## src/rtl/fp_pair_mem_sequencer_if.sv

```systemverilog
// Request, memory and register-file bundle for the FP load/store
// pair sequencer; slave is the sequencer, master is its environment.
interface fp_pair_mem_sequencer_if;
    logic        req_valid;
    logic        req_ready;
    logic [1:0]  req_op;
    logic [31:0] req_addr;
    logic [4:0]  req_freg;
    logic [31:0] st_data_lo;
    logic [31:0] st_data_hi;
    logic        mem_req;
    logic        mem_we;
    logic [31:0] mem_addr;
    logic [31:0] mem_wdata;
    logic        mem_ack;
    logic [31:0] mem_rdata;
    logic [4:0]  rf_write_reg;
    logic [31:0] rf_wdata1;
    logic [31:0] rf_wdata2;
    logic        rf_reg_write;
    logic        rf_reg_dwrite;
    logic        done;
    logic        err;

    modport slave (
        input  req_valid, req_op, req_addr, req_freg,
        input  st_data_lo, st_data_hi,
        input  mem_ack, mem_rdata,
        output req_ready,
        output mem_req, mem_we, mem_addr, mem_wdata,
        output rf_write_reg, rf_wdata1, rf_wdata2,
        output rf_reg_write, rf_reg_dwrite,
        output done, err
    );

    modport master (
        output req_valid, req_op, req_addr, req_freg,
        output st_data_lo, st_data_hi,
        output mem_ack, mem_rdata,
        input  req_ready,
        input  mem_req, mem_we, mem_addr, mem_wdata,
        input  rf_write_reg, rf_wdata1, rf_wdata2,
        input  rf_reg_write, rf_reg_dwrite,
        input  done, err
    );
endinterface

```

## src/rtl/fp_pair_mem_sequencer.sv

```systemverilog
// Sequences LWC1/LDC1/SWC1/SDC1 between the 32-bit data port and the
// FP register file; doubles become two word accesses to an even/odd pair.
module fp_pair_mem_sequencer (
    input  logic                            clk,
    input  logic                            rst_n,
    fp_pair_mem_sequencer_if.slave          bus
);

    typedef enum logic [2:0] {
        IDLE,
        ACC0,
        ACC1,
        WB,
        DONE,
        ERR
    } state_t;

    state_t      state;
    logic        isDouble;
    logic        isStore;
    logic [31:0] addrReg;
    logic [4:0]  fregReg;
    logic [31:0] loReg;
    logic [31:0] hiReg;
    logic        reqBad;

    // Misaligned words, misaligned doubles and odd pair bases are rejected.
    assign reqBad = bus.req_op[0]
                  ? ((bus.req_addr[2:0] != 3'd0) | bus.req_freg[0])
                  : (bus.req_addr[1:0] != 2'd0);

    // Ready is held low throughout reset so nothing is accepted then.
    assign bus.req_ready = (state == IDLE) & rst_n;

    // Request FSM; every bus and register-file output is registered here.
    always_ff @(posedge clk or negedge rst_n) begin
        if (!rst_n) begin
            state             <= IDLE;
            isDouble          <= 1'b0;
            isStore           <= 1'b0;
            addrReg           <= 32'd0;
            fregReg           <= 5'd0;
            loReg             <= 32'd0;
            hiReg             <= 32'd0;
            bus.mem_req       <= 1'b0;
            bus.mem_we        <= 1'b0;
            bus.mem_addr      <= 32'd0;
            bus.mem_wdata     <= 32'd0;
            bus.rf_write_reg  <= 5'd0;
            bus.rf_wdata1     <= 32'd0;
            bus.rf_wdata2     <= 32'd0;
            bus.rf_reg_write  <= 1'b0;
            bus.rf_reg_dwrite <= 1'b0;
            bus.done          <= 1'b0;
            bus.err           <= 1'b0;
        end else begin
            bus.done          <= 1'b0;
            bus.err           <= 1'b0;
            bus.rf_reg_write  <= 1'b0;
            bus.rf_reg_dwrite <= 1'b0;
            unique case (state)
                IDLE: begin
                    if (bus.req_valid) begin
                        isDouble <= bus.req_op[0];
                        isStore  <= bus.req_op[1];
                        addrReg  <= bus.req_addr;
                        fregReg  <= bus.req_freg;
                        loReg    <= bus.st_data_lo;
                        hiReg    <= bus.st_data_hi;
                        if (reqBad) begin
                            state    <= ERR;
                            bus.done <= 1'b1;
                            bus.err  <= 1'b1;
                        end else begin
                            state         <= ACC0;
                            bus.mem_req   <= 1'b1;
                            bus.mem_we    <= bus.req_op[1];
                            bus.mem_addr  <= bus.req_addr;
                            bus.mem_wdata <= bus.st_data_lo;
                        end
                    end
                end
                ACC0: begin
                    if (bus.mem_ack) begin
                        if (!isStore) begin
                            loReg <= bus.mem_rdata;
                        end
                        if (isDouble) begin
                            state         <= ACC1;
                            bus.mem_addr  <= addrReg + 32'd4;
                            bus.mem_wdata <= hiReg;
                        end else begin
                            bus.mem_req <= 1'b0;
                            bus.mem_we  <= 1'b0;
                            if (isStore) begin
                                state    <= DONE;
                                bus.done <= 1'b1;
                            end else begin
                                state            <= WB;
                                bus.rf_write_reg <= fregReg;
                                bus.rf_wdata1    <= bus.mem_rdata;
                                bus.rf_wdata2    <= 32'd0;
                                bus.rf_reg_write <= 1'b1;
                            end
                        end
                    end
                end
                ACC1: begin
                    if (bus.mem_ack) begin
                        bus.mem_req <= 1'b0;
                        bus.mem_we  <= 1'b0;
                        if (isStore) begin
                            state    <= DONE;
                            bus.done <= 1'b1;
                        end else begin
                            state             <= WB;
                            hiReg             <= bus.mem_rdata;
                            bus.rf_write_reg  <= fregReg;
                            bus.rf_wdata1     <= loReg;
                            bus.rf_wdata2     <= bus.mem_rdata;
                            bus.rf_reg_dwrite <= 1'b1;
                        end
                    end
                end
                WB: begin
                    state    <= DONE;
                    bus.done <= 1'b1;
                end
                DONE: begin
                    state <= IDLE;
                end
                ERR: begin
                    state <= IDLE;
                end
                default: begin
                    state <= IDLE;
                end
            endcase
        end
    end

endmodule

```

## src/flat_wrapper.sv

```systemverilog
// flat-port wrapper written by rule: the top's interface ports become plain ports
module fp_pair_mem_sequencer_flat 
  (clk, rst_n, bus_req_valid, bus_req_op, bus_req_addr, bus_req_freg, bus_st_data_lo, bus_st_data_hi, bus_mem_ack, bus_mem_rdata, bus_req_ready, bus_mem_req, bus_mem_we, bus_mem_addr, bus_mem_wdata, bus_rf_write_reg, bus_rf_wdata1, bus_rf_wdata2, bus_rf_reg_write, bus_rf_reg_dwrite, bus_done, bus_err);
  fp_pair_mem_sequencer_if bus_i ();
  input  logic clk;
  input  logic rst_n;
  input wire logic [$bits(bus_i.req_valid)-1:0] bus_req_valid;
  input wire logic [$bits(bus_i.req_op)-1:0] bus_req_op;
  input wire logic [$bits(bus_i.req_addr)-1:0] bus_req_addr;
  input wire logic [$bits(bus_i.req_freg)-1:0] bus_req_freg;
  input wire logic [$bits(bus_i.st_data_lo)-1:0] bus_st_data_lo;
  input wire logic [$bits(bus_i.st_data_hi)-1:0] bus_st_data_hi;
  input wire logic [$bits(bus_i.mem_ack)-1:0] bus_mem_ack;
  input wire logic [$bits(bus_i.mem_rdata)-1:0] bus_mem_rdata;
  output wire logic [$bits(bus_i.req_ready)-1:0] bus_req_ready;
  output wire logic [$bits(bus_i.mem_req)-1:0] bus_mem_req;
  output wire logic [$bits(bus_i.mem_we)-1:0] bus_mem_we;
  output wire logic [$bits(bus_i.mem_addr)-1:0] bus_mem_addr;
  output wire logic [$bits(bus_i.mem_wdata)-1:0] bus_mem_wdata;
  output wire logic [$bits(bus_i.rf_write_reg)-1:0] bus_rf_write_reg;
  output wire logic [$bits(bus_i.rf_wdata1)-1:0] bus_rf_wdata1;
  output wire logic [$bits(bus_i.rf_wdata2)-1:0] bus_rf_wdata2;
  output wire logic [$bits(bus_i.rf_reg_write)-1:0] bus_rf_reg_write;
  output wire logic [$bits(bus_i.rf_reg_dwrite)-1:0] bus_rf_reg_dwrite;
  output wire logic [$bits(bus_i.done)-1:0] bus_done;
  output wire logic [$bits(bus_i.err)-1:0] bus_err;
  assign bus_i.req_valid = bus_req_valid;
  assign bus_i.req_op = bus_req_op;
  assign bus_i.req_addr = bus_req_addr;
  assign bus_i.req_freg = bus_req_freg;
  assign bus_i.st_data_lo = bus_st_data_lo;
  assign bus_i.st_data_hi = bus_st_data_hi;
  assign bus_i.mem_ack = bus_mem_ack;
  assign bus_i.mem_rdata = bus_mem_rdata;
  assign bus_req_ready = bus_i.req_ready;
  assign bus_mem_req = bus_i.mem_req;
  assign bus_mem_we = bus_i.mem_we;
  assign bus_mem_addr = bus_i.mem_addr;
  assign bus_mem_wdata = bus_i.mem_wdata;
  assign bus_rf_write_reg = bus_i.rf_write_reg;
  assign bus_rf_wdata1 = bus_i.rf_wdata1;
  assign bus_rf_wdata2 = bus_i.rf_wdata2;
  assign bus_rf_reg_write = bus_i.rf_reg_write;
  assign bus_rf_reg_dwrite = bus_i.rf_reg_dwrite;
  assign bus_done = bus_i.done;
  assign bus_err = bus_i.err;
  fp_pair_mem_sequencer u_core (.clk(clk), .rst_n(rst_n), .bus(bus_i));
endmodule
```

## config.mk

```make
export PLATFORM = asap7
export DESIGN_NAME = fp_pair_mem_sequencer_flat
export DESIGN_NICKNAME = d
export VERILOG_FILES = /design/src/rtl/fp_pair_mem_sequencer_if.sv /design/src/rtl/fp_pair_mem_sequencer.sv /design/src/flat_wrapper.sv
export SDC_FILE = /design/constraint.sdc
export NUM_CORES = 1
export LEC_CHECK = 0
export ABC_AREA = 1
export BUFFER_PORTS_ARGS = -buffer_cell BUFx4_ASAP7_75t_R
export CORE_UTILIZATION = 35
export CORNER = TC
export DETAILED_ROUTE_END_ITERATION = 10
export PLACE_DENSITY_LB_ADDON = 0.2
export SLEW_MARGIN = 20
export SYNTH_ARGS = -nofsm -noshare
export SYNTH_HDL_FRONTEND = slang
export SYNTH_SLANG_ARGS = --single-unit
```

## constraint.sdc

```tcl
# times in ps, capacitances in fF
create_clock -name clk -period 580 [get_ports clk]
set_input_delay 116 -clock clk [delete_from_list [all_inputs] [get_ports clk]]
set_output_delay 116 -clock clk [all_outputs]
set_load 3 [all_outputs]
```

==> flow_summary.json, run 1 <==
{
  "coreArea_sq_um": 554,
  "path_clk_slew_ps": 16,
  "grt_use_m4_pct": 2.67,
  "synthTopCellsByArea": "DFFASRHQNx1 47%, AO21x1 10%, NAND2x1 8.9%",
  "dieArea_sq_um": 659,
  "ir_drop_v": 0.00307,
  "clock-sinks": 245,
  "fin_nets": 2084,
  "post-cts-setup-buffers": 0,
  "cp-start-kind": "register",
  "hold_class": "input port to asynchronous set/reset pin",
  "relSlewSlack_pct": 30.5,
  "finalWeightedCongestion": 0.586,
  "arrival_ps": 529,
  "max_freq_mhz": 2210,
  "drive_above_1_share_pct": 30.8,
  "outcome": "completed",
  "critPathMaxFanout": 53,
  "grt_usage_pct": 9.00,
  "h-tree-depth": 1,
  "yosysUniqueCellTypes": 25,
  "hpwlAfterDp_mm": 3.54,
  "start_util_pct": 35.4,
  "ys_seq_elements": 245,
  "finalClockSkew_ps": 8.55,
  "cts_tree": "built",
  "syn_area_sq_um": 196,
  "vias": 14400,
  "final.setup.worst_slack_ps": 128,
  "drv_cap": 0,
  "dp_slack_ps": 150,
  "maxSlewViolCount": 0,
  "netlist.top_cell.by_area": "DFFASRHQNx1",
  "postCtsResizedCells": 0,
  "p_per_area_nw_per_um2": 13100,
  "period_share_pct": 78.0,
  "grt_max_degree": 108,
  "rsz0062_at_grt": "no",
  "min_period_ps": 452,
  "rows": 87,
  "cts_buffers": 16,
  "worst_hold_slack_ps": 23.4,
  "hold_violations": 0,
  "wl_mm": 5.00,
  "synth_top_area_share_pct": 47.4,
  "vias_per_cell": 6.78,
  "tightest_slew_ps": 222,
  "grt_pass1_wl_mm": 7.61,
  "critPathKind": "register to register",
  "routedWlPerCell_um": 2.35,
  "synth_area_per_cell_sq_um": 0.133,
  "diodes": 0,
  "yosysWarnings": 1,
  "setup-tns-final_ps": 0,
  "crit_path_end_kind": "register",
  "crit_required_ps": 657,
  "dr.pass1.iters": 4,
  "dpl_cell_area_sq_um": 236,
  "drt-initial-drc-count": 233,
  "grt_busiest_layer": "M2",
  "grt_overflow": 0,
  "postLayoutCellArea_sq_um": 244,
  "fp.dieH_um": 25.7,
  "cts-root-buf": "BUFx8",
  "p_leak_uw": 0.174,
  "synth_seq_area_share_pct": 47.4,
  "syn_inst": 1472,
  "io_pins": 279,
  "dieWidth_um": 25.7,
  "grt_pass1_vias": 13100,
  "clockBufferDepth": 3,
  "drc": 0,
  "use_m2_pct": 22.3,
  "ant_nets": 0,
  "grtUsagem3_pct": 17.3,
  "syn2layout_area_growth_pct": 24.3,
  "port_buffers": 278,
  "finalSetupViolations": 0,
  "ctsHoldBuffers": 0,
  "nFillCells": 2893,
  "insertion_delay_ps": 88
}
==> layout by cell type, fill, tap and decap left out, types with 3 or more instances in the layout <==
| master | instances |
|---|---|
| BUFx4 | 277 |
| DFFASRHQNx1 | 245 |
| TIEHIx1 | 245 |
| AO21x1 | 228 |
| NAND2x1 | 200 |
| INVx1 | 190 |
| OA21x2 | 141 |
| NOR2x1 | 129 |
| AND2x2 | 115 |
| AND3x1 | 35 |
| AOI21x1 | 33 |
| OAI21x1 | 32 |
| BUFx16f | 14 |
| OR2x2 | 8 |
| BUFx6f | 8 |
| BUFx3 | 8 |
| BUFx8 | 7 |
| NAND3x1 | 6 |
| BUFx10 | 6 |
| NAND2x2 | 4 |
| AOI22x1 | 4 |
| OR3x1 | 3 |
| INVx3 | 3 |
==> worst paths after layout <==
path	endpoint	slack, ps	startpoint	cells after the start
worst max-delay path	u_core.bus.mem_wdata[28]	128	u_core.state[0]	8
worst min register to register	u_core.bus.rf_wdata2[12]	68	u_core.bus.rf_wdata2[12]	2
worst max register to register	u_core.bus.mem_wdata[28]	128	u_core.state[0]	8
worst min-delay path	u_core.bus.mem_addr[18]	23	rst_n	1
max in group asynchronous	u_core.hiReg[8]	359	rst_n	3
min in group clk	u_core.fregReg[3]	57	bus_req_freg[3]	2
==> critical path: stages, from the launching register on <==
cell and delay, ps:
DFFASRHQNx1 90, NOR2x2 63, NAND2x2 31, NAND2x1 20, NOR2x1 17, NAND2x2 61
BUFx10 56, NOR2x1 31, AO21x1 27
==> cells by family after synthesis <==
kind of cell | share of synthesized area (%)
compound gates | 21.9
xor+xnor | 0.245
flops | 47.4
other cells | 0.0223
buf+inv | 7.64
simple gates | 22.8
==> where the power goes <==
group	leakage, uW	switching [uW]	internal [uW]	total (uW)
combinational	0.120	927	818	1750
sequential	0.0432	157	850	1010
clock	0.0106	186	244	429
==> per-layer routing <==
| layer | part of all wire [%] | vias up | wire, um |
|---|---|---|---|
| M5 | 3.3 | 0 | 165 |
| M1 | - | 5338 | - |
| M6 | 0 | 0 | 0 |
| M2 | 41 | 8115 | 2050 |
| M3 | 46 | 816 | 2300 |
| M7 | 0 | - | 0 |
| M4 | 9.6 | 175 | 479 |
==> synthesized netlist by cell type <==
library cell    n
BUFx4f          2
AND2x2        115
AO21x1        229
NOR2x1        129
OR2x2           8
OA211x2         1
BUFx2          70
NAND2x2         4
NAND2x1       200
DFFASRHQNx1   245
NAND3x1         6
AO22x1          2
INVx2           2
INVx1         192
AOI22x1         4
AND3x1         35
BUFx3          13
NOR2x2          2
OR3x1           3
XNOR2x2         1
OAI21x1        32
XOR2x2          2
TIEHIx1         1
AOI21x1        33
OA21x2        141
==> final cells by class <==
| class | count | area, sq um | share of cell area (%) |
|---|---|---|---|
| sequential | 245 | 92.9 | 38.1 |
| clock buffer | 26 | 6.74 | 2.76 |
| tap | 174 | 5.07 | 2.08 |
| inverter | 194 | 8.57 | 3.52 |
| clock inverter | 2 | 0.394 | 0.162 |
| timing repair buffer | 296 | 31.2 | 12.8 |
| tie | 245 | 10.7 | 4.40 |
| multi-input combinational | 947 | 88.2 | 36.2 |
==> stage by stage <==
stage	instances	power (uW)	utilization, %
after global placement	2099	2760	42.5
after CTS	2127	3200	43.8
after global routing	2129	3310	44.0
after floorplan	1716	2370	-
after detailed placement	2099	2770	42.5
final	2129	3180	44.0
Note: power is estimated with default switching activity, not from simulation.
==> run 2: changes to the inputs <==
==> constraint.sdc (replaced) <==
# times in ps, capacitances in fF
create_clock -name clk -period 410 [get_ports clk]
set_input_delay 82 -clock clk [delete_from_list [all_inputs] [get_ports clk]]
set_output_delay 82 -clock clk [all_outputs]
set_load 3 [all_outputs]
==> run 2 against run 1 <==
Effect of this change: via count increased by 0.49%; sequential share of layout area did not move; critical path depth shrank 3; clock power up 31%; critical endpoint is now bus_req_ready; largest cell class unchanged; largest power group unchanged.
==> flow_summary.json, run 2 (synthesis gave the netlist of run 1 again) <==
{
  "coreArea_sq_um": 554,
  "rsz0062_at_grt": "no",
  "arrival_ps": 294,
  "grt_usage_pct": 9.12,
  "final_cell_mix": "277 x BUFx4, 245 x DFFASRHQNx1, 245 x TIEHIx1",
  "grt_use_m4_pct": 2.69,
  "use_m2_pct": 22.5,
  "grt_pass1_vias": 13200,
  "drive_above_1_share_pct": 31.1,
  "period_share_pct": 91.6,
  "critPathKind": "register to output port",
  "insertion_delay_ps": 87,
  "hpwlAfterDp_mm": 3.67,
  "path_clk_slew_ps": 18,
  "crit_path_start": "u_core.state[1]",
  "fp.dieH_um": 25.7,
  "finalClockSkew_ps": 9.08,
  "final.setup.worst_slack_ps": 34.4,
  "drt-initial-drc-count": 261,
  "hold_class": "input port to asynchronous set/reset pin",
  "hold_violations": 0,
  "ctsHoldBuffers": 1,
  "cp-start-kind": "register",
  "grt_max_degree": 95,
  "crit_required_ps": 328,
  "postCtsResizedCells": 0,
  "grtUsagem3_pct": 17.5,
  "start_util_pct": 35.4,
  "register_area_sq_um": 92.9,
  "cts_tree": "built",
  "dp_cells": 2110,
  "grt_busiest_layer": "M2",
  "cts_buffers": 16,
  "port_buffers": 278,
  "worst_hold_slack_ps": 7.42,
  "io_pins": 279,
  "ant_nets": 0,
  "wl_mm": 5.06,
  "postLayoutCellArea_sq_um": 244,
  "post-cts-setup-buffers": 0,
  "h-tree-depth": 1,
  "dpl_cell_area_sq_um": 237,
  "r2r_cells": 8,
  "p_per_area_nw_per_um2": 18400,
  "p_leak_uw": 0.174,
  "vias_per_cell": 6.79,
  "final_common_cell": "BUFx4",
  "multi_input_area_sq_um": 88.2,
  "relSlewSlack_pct": 39.1,
  "rows": 87,
  "critPathSlowestCell": "DFFASRHQNx1",
  "vias": 14500,
  "crit_path_end_kind": "output port",
  "path_cells": "NAND2x2 > INVx1 > BUFx3 > AND3x1 > BUFx4",
  "reg2reg_from": "u_core.state[0]",
  "fin_nets": 2095,
  "ir_drop_v": 0.00430,
  "max_freq_mhz": 2660,
  "maxSlewViolCount": 0,
  "layoutNonFillerInstCount": 2138,
  "setup-tns-final_ps": 0,
  "dieWidth_um": 25.7,
  "critPathMaxFanout": 12,
  "routedWlPerCell_um": 2.37,
  "grt_overflow": 0,
  "clock-sinks": 245,
  "dieArea_sq_um": 659,
  "syn2layout_area_growth_pct": 24.3,
  "diodes": 0,
  "min_period_ps": 376,
  "grt_pass1_wl_mm": 7.71,
  "finalSetupViolations": 0,
  "cts-root-buf": "BUFx8",
  "crit_path_max_incr_delay_ps": 79,
  "tightest_slew_ps": 195,
  "dp_slack_ps": 65.9,
  "finalWeightedCongestion": 0.573,
  "outcome": "completed",
  "clockBufferDepth": 3,
  "drv_cap": 0,
  "dr.pass1.iters": 4,
  "nFillCells": 2866,
  "drc": 0
}
## run 2: cell types whose count changed in the layout (fill, tap and decap cells not counted), sizes merged
| cell | before | now |
|---|---|---|
| BUF | 322 | 327 |
| INV | 195 | 199 |
## run 2: worst max-delay path, delay by kind of cell, from the launching register on
family | cells | cell delay [ps]
buffers and inverters | 3 | 76
DFF | 1 | 79
and+or+nand+nor | 2 | 49
## run 2: layout make-up
| type | instances | area share, % |
|---|---|---|
| Inverter | 194 | 3.51 |
| Timing Repair Buffer | 307 | 13.1 |
| Clock inverter | 6 | 0.317 |
| Tie cell | 245 | 4.40 |
| Multi-Input combinational cell | 947 | 36.2 |
| Tap cell | 174 | 2.08 |
| Clock buffer | 20 | 2.30 |
| Sequential cell | 245 | 38.1 |
## run 2: report_power, final
| part | switching (uW) | leakage [uW] | internal, uW | total, uW |
|---|---|---|---|---|
| combinational | 1320 | 0.122 | 1170 | 2490 |
| sequential | 226 | 0.0432 | 1200 | 1430 |
| clock | 266 | 0.00941 | 296 | 562 |
| total | 1810 | 0.174 | 2670 | 4480 |
## run 2: worst paths after layout
path                                            end  slack (ps)
min                              u_core.addrReg[20]           7
max reg2reg                u_core.bus.rf_wdata1[29]          38
min reg2reg                u_core.bus.rf_wdata2[31]          68
max                                   bus_req_ready          34
max in group asynchronous          u_core.hiReg[12]         265
min in group clk                  u_core.fregReg[1]          21
## run 2: metal layers
layer	routed length (um)	vias up	share of wire [%]
M1	-	5358	-
M2	2060	8149	41
M3	2340	830	46
M4	490	176	9.7
M5	175	2	3.5
M6	0	0	0
M7	0	-	0
## run 2: metrics by stage
stage                     power, uW  utilization, %
after floorplan                3360               -
after global placement         3930            42.7
after detailed placement       3940            42.7
after CTS                      4510            43.9
after global routing           4660            44.0
final                          4480            44.0
